<file path="config.mk">
export PLATFORM = ihp-sg13g2
export DESIGN_NAME = serializer_rr_arbiter
export DESIGN_NICKNAME = d
export VERILOG_FILES = /design/src/rtl/serializer_rr_arbiter.sv
export SDC_FILE = /design/constraint.sdc
export NUM_CORES = 1
export LEC_CHECK = 0
export ABC_AREA = 1
export BUFFER_PORTS_ARGS = -buffer_cell sg13g2_buf_4
export CAP_MARGIN = 0
export CORE_UTILIZATION = 40
export CTS_CLUSTER_SIZE = 6
export DETAILED_ROUTE_END_ITERATION = 6
export PLACE_DENSITY = 0.71
export SLEW_MARGIN = 20
export SYNTH_ARGS = -nofsm -noshare
export SYNTH_HDL_FRONTEND = slang
export SYNTH_SLANG_ARGS = --single-unit
</file>
<file path="constraint.sdc">
create_clock -name clk_i -period 1.5 [get_ports clk_i]
set_input_delay 0.3 -clock clk_i [delete_from_list [all_inputs] [get_ports clk_i]]
set_output_delay 0.3 -clock clk_i [all_outputs]
set_load 0.05 [all_outputs]
</file>
<file path="src/rtl/serializer_rr_arbiter.sv">
// Round-robin arbiter sharing one serializer between N_REQ word requesters.
// Drops words with mod 1 or 2; waits for busy to rise and fall between transfers.
module serializer_rr_arbiter #(
  parameter int unsigned N_REQ          = 4,
  parameter int unsigned DATA_BUS_WIDTH = 16,
  parameter int unsigned DATA_MOD_WIDTH = 4,
  parameter int unsigned START_TIMEOUT  = 4
) (
  input  logic                              clk_i,
  input  logic                              arst_n_i,
  input  logic [N_REQ*DATA_BUS_WIDTH-1:0]   req_data_i,
  input  logic [N_REQ*DATA_MOD_WIDTH-1:0]   req_mod_i,
  input  logic [N_REQ-1:0]                  req_val_i,
  output logic [N_REQ-1:0]                  req_ready_o,
  output logic [DATA_BUS_WIDTH-1:0]         ser_data_o,
  output logic [DATA_MOD_WIDTH-1:0]         ser_mod_o,
  output logic                              ser_val_o,
  input  logic                              ser_busy_i,
  output logic [$clog2(N_REQ)-1:0]          grant_id_o,
  output logic                              drop_o,
  output logic                              timeout_o
);

  localparam int unsigned IdW  = $clog2(N_REQ);
  localparam int unsigned CntW = $clog2(START_TIMEOUT);

  typedef enum logic [1:0] {StIdle, StIssue, StWaitBusy, StWaitDone} state_e;

  state_e                    state_q, state_d;
  logic [IdW-1:0]            ptr_q, ptr_d;
  logic [IdW-1:0]            gid_q, gid_d;
  logic [DATA_BUS_WIDTH-1:0] data_q, data_d;
  logic [DATA_MOD_WIDTH-1:0] mod_q, mod_d;
  logic                      val_q, val_d;
  logic                      drop_q, drop_d;
  logic                      tout_q, tout_d;
  logic [CntW-1:0]           cnt_q, cnt_d;

  logic                      found;
  logic [IdW-1:0]            win;
  logic [IdW:0]              idx_sum;
  logic [IdW-1:0]            idx;
  logic [DATA_BUS_WIDTH-1:0] sel_data;
  logic [DATA_MOD_WIDTH-1:0] sel_mod;
  logic                      consume;
  logic                      is_drop;

  // Search ptr, ptr+1, ... with explicit wrap so non-power-of-2 N_REQ works.
  always_comb begin
    found   = 1'b0;
    win     = '0;
    idx_sum = '0;
    idx     = '0;
    for (int unsigned i = 0; i < N_REQ; i++) begin
      idx_sum = {1'b0, ptr_q} + (IdW + 1)'(i);
      if (idx_sum >= (IdW + 1)'(N_REQ)) begin
        idx_sum = idx_sum - (IdW + 1)'(N_REQ);
      end
      idx = idx_sum[IdW-1:0];
      if (!found && req_val_i[idx]) begin
        found = 1'b1;
        win   = idx;
      end
    end
  end

  assign sel_data = req_data_i[win*DATA_BUS_WIDTH +: DATA_BUS_WIDTH];
  assign sel_mod  = req_mod_i[win*DATA_MOD_WIDTH +: DATA_MOD_WIDTH];
  assign consume  = (state_q == StIdle) && found && !ser_busy_i;
  assign is_drop  = (sel_mod == DATA_MOD_WIDTH'(1)) || (sel_mod == DATA_MOD_WIDTH'(2));

  // Ready is combinational; gate with reset so it reads 0 while reset is held.
  always_comb begin
    req_ready_o = '0;
    if (consume && arst_n_i) begin
      req_ready_o[win] = 1'b1;
    end
  end

  always_comb begin
    state_d = state_q;
    ptr_d   = ptr_q;
    gid_d   = gid_q;
    data_d  = data_q;
    mod_d   = mod_q;
    val_d   = 1'b0;
    drop_d  = 1'b0;
    tout_d  = 1'b0;
    cnt_d   = cnt_q;
    unique case (state_q)
      StIdle: begin
        if (consume) begin
          if (win == IdW'(N_REQ - 1)) begin
            ptr_d = '0;
          end else begin
            ptr_d = win + 1'b1;
          end
          if (is_drop) begin
            drop_d = 1'b1;
          end else begin
            data_d  = sel_data;
            mod_d   = sel_mod;
            gid_d   = win;
            val_d   = 1'b1;
            state_d = StIssue;
          end
        end
      end
      StIssue: begin
        cnt_d   = '0;
        state_d = StWaitBusy;
      end
      StWaitBusy: begin
        if (ser_busy_i) begin
          state_d = StWaitDone;
        end else if (cnt_q == CntW'(START_TIMEOUT - 1)) begin
          tout_d  = 1'b1;
          state_d = StIdle;
        end else begin
          cnt_d = cnt_q + 1'b1;
        end
      end
      StWaitDone: begin
        if (!ser_busy_i) begin
          state_d = StIdle;
        end
      end
      default: state_d = StIdle;
    endcase
  end

  always_ff @(posedge clk_i or negedge arst_n_i) begin
    if (!arst_n_i) begin
      state_q <= StIdle;
      ptr_q   <= '0;
      gid_q   <= '0;
      data_q  <= '0;
      mod_q   <= '0;
      val_q   <= 1'b0;
      drop_q  <= 1'b0;
      tout_q  <= 1'b0;
      cnt_q   <= '0;
    end else begin
      state_q <= state_d;
      ptr_q   <= ptr_d;
      gid_q   <= gid_d;
      data_q  <= data_d;
      mod_q   <= mod_d;
      val_q   <= val_d;
      drop_q  <= drop_d;
      tout_q  <= tout_d;
      cnt_q   <= cnt_d;
    end
  end

  assign ser_data_o = data_q;
  assign ser_mod_o  = mod_q;
  assign ser_val_o  = val_q;
  assign grant_id_o = gid_q;
  assign drop_o     = drop_q;
  assign timeout_o  = tout_q;

endmodule
</file>
# Yosys cells after proc, flatten, opt, wreduce, memory -nomap -nowiden
# Index checks and enable logic that the tools add are counted.
[op_classes]
n_mux = 42
n_eq_ne = 13
n_lt_le_gt_ge = 10
n_bitwise = 1
n_addsub = 9
n_shift = 2
n_reduce_logical = 18
[ops]
columns = ["operator", "count"]
rows = [
  ["$shiftx A64 B7 Y16", 1],
  ["$mux W2", 16],
  ["$mux W1", 18],
  ["$shiftx A16 B5 Y4", 1],
  ["$lt A2 B3 Y1 const B", 5],
  ["$ne A2 B2 Y1 const B", 5],
  ["$ge A3 B3 Y1 const B", 3],
  ["$bmux W1 S2", 4],
  ["$eq A2 B2 Y1 const B", 4],
  ["$pmux W2 S4", 1],
  ["$sub A2 B1 Y2 const B", 4],
  ["$logic_and A1 B1 Y1", 7],
  ["$add A2 B2 Y3 const B", 2],
  ["$reduce_and A3 Y1", 2],
  ["$add A2 B1 Y2 const B", 2],
  ["$eq A4 B1 Y1 const B", 1],
  ["$eq A4 B2 Y1 const B", 1],
  ["$logic_not A1 Y1", 4],
  ["$mux W4", 1],
  ["$pmux W2 S2", 1],
  ["$reduce_and A4 Y1", 1],
  ["$add A2 B1 Y3 const B", 1],
  ["$ge A2 B3 Y1 const B", 1],
  ["$ne A3 B3 Y1 const B", 1],
  ["other kinds (8)", 8],
]
[totals]
wordCells = 104
inputBits = 87
output_inout_bits = 29
reg_bits = 31

# Depth between registers and ports, before layout
[logic_depth]
depth_word = 20
depth_mapped = 22
mapped_depth_nobuf = 20

# Least setup slack after synthesis
# OpenSTA, ideal clock, no wires.
[synth_path]
path_kind = "register -> output"
from = "register ptr_q[0]"
to = "output req_ready_o[1]"
path_buffers = 4
t_arrival_ps = 1536
t_required_ps = 1200
setup_slack_ps = -336
path_stages_with_launch = 12
path_cell_list = "dfrbpq_1 -> buf_16 -> xnor2_1 -> nor2_2 -> o21ai_1 -> nand3_1 -> buf_4 -> nor2_2 -> buf_8 -> buf_1 -> inv_1 -> nor2_1"
[synth_via]
elab_chain_len = 19
elab_cells_between_ends = 46
classes_between = "add/sub (7); order compare (6); mux (23); reduce/logical (10)"
[synth_lines]
columns = ["item", "line_no", "text"]
rows = [
  ["from (decl)", "30", "logic [IdW-1:0] ptr_q, ptr_d;"],
  ["from (signal assigned)", "145", "ptr_q <= ptr_d;"],
  ["branches (longest 18 deep; another with $add A2 B1 Y3)", "--", ""],
  ["$mux W4 (*)", "75", "if (consume && arst_n_i) begin"],
  ["to (decl)", "14", "output logic [N_REQ-1:0] req_ready_o,"],
]
# Mark *: on every way between the ends. The select of a mux whose other input is x is not followed.

# Final worst setup path
[layout_path]
from = "register ptr_q[0]"
to = "output req_ready_o[0]"
# The elaborated chain is that of the path after synthesis.

==> run_results.csv <==
group,metric,value,unit
worst_setup_path,setup.worst_path.start_class,"register",
clock_tree,clockRootBuffer,"buf_4",
timing,postLayoutSetupSlackWorst,-448,ps
final_layout,antenna_cells_inserted,0,
final_layout,final_common_cell,"buf_4",
timing,worstMarginPinSlew,225,ps
synthesis,netlist_instances,294,
final_layout,mostFrequentLayoutCells,"buf_4, buf_1, nand2_2",
timing,finalSetupViolations,29,
synthesis,synth.avg_cell_area,14.0,um^2
synthesis,yosys_warnings,1,
placed_design,port_buffers,115,
timing,finalHoldViolations,0,
synthesis,syn-num-nets,381,
detailed_routing,firstDrtPassIters,4,
synthesis,yosysSeqAreaShare,37.0,%
clock_tree,numCtsBuffers,9,
floorplanning,top_level_ports,116,
detailed_routing,highest-signal-layer,"Metal4",
worst_setup_path,timing.critical_path.fanout_max,7,
run_status,status,"complete, but fails checks",
synthesis,yosys-top-cells-area,"dfrbpq_1, nand2_1, a22oi_1",
clock_tree,clock_network_latency_to_the_later_pin_of_the_worst_skew_pair,230,ps
timing,clock_skew,3.98,ps
worst_setup_path,crit_path_capture_type,"output pin",
synthesis,synth_area_leader_cell,"dfrbpq_1",
grt,grt_start_max_net_pins,9,
final_layout,synthToLayoutAreaGrowth,64.6,%
timing,timing_max_transition_violations_final,0,
grt,grt_use_total,8.47,%
timing,fin_crit_sh,130,%
synthesis,synthDistinctLibCells,26,
floorplanning,die_height,136,um
final_layout,multi_input_area,0.00217,mm^2
timing,setup_repair_after_global_routing_missed_its_margin,"yes",
grt,grt_first_pass_wirelength,17200,um
synthesis,synth_top_area_share,37.0,%
timing,timing.max_slew.rel_slack,91.0,%
detailed_routing,drtAntennaViolNets,0,
floorplanning,core_region_area,0.00991,mm^2
synthesis,mapped_area,0.00410,mm^2
final_layout,fillerInstances,507,
floorplanning,die_area,0.0186,mm^2
final_layout,drive_above_1_share,48.9,%
detailed_routing,detailroute.wirelength.metal4,681,um
timing,finalSetupTns,-12010,ps
detailed_routing,initialDrtViolationCount,182,
run_status,violations,"negative setup slack",
detailed_routing,drt_wl_total,12100,um
floorplanning,initial_utilization,41.4,%
detailed_routing,remaining_drc_errors,0,
detailed_routing,routed-via-count,2712,
floorplanning,die_x,136,um
placed_design,globalplace.congestion,0.532,
clock_tree,holdBufCountCts,0,
grt,number_of_global_route_vias_before_repair,2696,
final_layout,layout.nets,575,
final_layout,final_util,68.2,%
clock_tree,clkSinkCount,31,
floorplanning,well_tap_count,0,
worst_setup_path,crit_required,1200,ps
final_layout,seqCellArea,0.00152,mm^2
job,drv.max_cap_violation_count,0,
clock_tree,clkTransAtPathRegs,40,ps
detailed_routing,metal2_length,6760,um
detailed_routing,routedWlPerCell,24.5,um
grt,antenna_found_initial,0,
placed_design,dp_hpwl,9620,um
detailed_routing,detail_route.vias_per_cell,5.50,
detailed_routing,metal3_length,4620,um
timing,max_freq,513,MHz
hold_path,holdCritPathClass,"input port to register",
synthesis,synth_seq_cells,31,
timing,pins_over_their_fanout_limit,0,
floorplanning,rows,26,
timing,final.min_clock_period,1950,ps
clock_tree,cts_tree,"built",
grt,gr-total-overflow,0,
worst_setup_path,critPathArrivalTime,1650,ps
clock_tree,clk_path_buf_depth,2,
worst_setup_path,worstSetupPathType,"register to output pin",
clock_tree,htree_num_levels,3,
-- through the flow --
step	setup WS, ps	hold WS, ps	cell area, um^2	std cells
after floorplan	-106	272	4160	294
after global placement	-339	279	6070	457
after detailed placement	-402	281	6070	457
after CTS	-359	217	6520	486
after global routing	-603	206	6760	493
final	-448	228	6760	493
-- routing by layer --
| metal | vias up | GRT usage, % |
|---|---|---|
| Metal5 | - | 0 |
| Metal4 | 0 | 0.407 |
| Metal3 | 101 | 12.3 |
| Metal2 | 1219 | 22.5 |
| Metal1 | 1392 | - |
-- state kept, by name (all words and copies together) (netlist names) --
register    cells
grant_id_o      2
drop_o          1
ptr_q           2
state_q         2
cnt_q           2
ser_val_o       1
ser_data_o     16
timeout_o       1
ser_mod_o       4
-- path summary, 6_finish.rpt --
| path | from | to | slack [ps] | cells past startpoint |
|---|---|---|---|---|
| setup / recovery | ptr_q[0] | req_ready_o[0] | -450 | 13 |
| hold / removal | ser_busy_i | timeout_o | 230 | 2 |
| setup reg to reg | ptr_q[0] | ser_data_o[15] | -450 | 18 |
| hold reg to reg | ser_data_o[4] | ser_data_o[4] | 290 | 2 |
| max in group asynchronous | arst_n_i | ptr_q[1] | 710 | 3 |
| min in group asynchronous | arst_n_i | ser_data_o[5] | 270 | 1 |
-- cell type report --
type	count	share of cell area, %
Clock buffer	15	2.58
Clock inverter	1	0.0806
Inverter	26	2.63
Multi-Input combinational cell	223	32.2
Sequential cell	31	22.5
Timing Repair Buffer	197	40.0
-- critical path, cell delays in order, from the launching register on --
cell	delay, ps
dfrbpq_2	240
buf_8	110
nand2_1	60
nand2_2	50
nor2_2	50
o21ai_1	170
buf_1	130
nand2_2	60
nor2b_2	80
buf_2	100
nand2_2	80
buf_8	100
nor2_2	80
buf_8	110
-- Yosys cell counts --
cell type,instances
nand2_2,29
inv_2,1
a21oi_2,3
nor2_2,8
nand4_1,1
xnor2_1,1
a22oi_1,33
inv_1,24
and2_1,16
o21ai_1,25
nand3_1,13
nor4_1,1
a21oi_1,6
inv_4,1
nand2_1,55
buf_8,3
dfrbpq_1,31
nor3_1,3
nor2b_2,1
buf_1,3
buf_16,6
buf_2,1
nor2b_1,7
buf_4,1
xor2_1,1
nor2_1,20
-- what timing repair did --
action	in CTS	in global routing
resized for setup	19	40
cloned	0	0
setup endpoints to repair	30	30
pin swaps	16	24
endpoints found under the hold margin	0	0
setup buffers	13	10
-- cells by family (layout without fill, tap and decap cells) --
logic type | Yosys count | after routing | synth area share (%)
buf+inv | 40 | 239 | 13.1
xor+xnor | 2 | 2 | 0.708
simple gates | 154 | 154 | 32.5
compound gates | 67 | 67 | 16.6
flops | 31 | 31 | 37.0
Power is left out: the tool's default activity adds up to more than one toggle a clock period on the data nets, which glitch-free logic cannot reach.
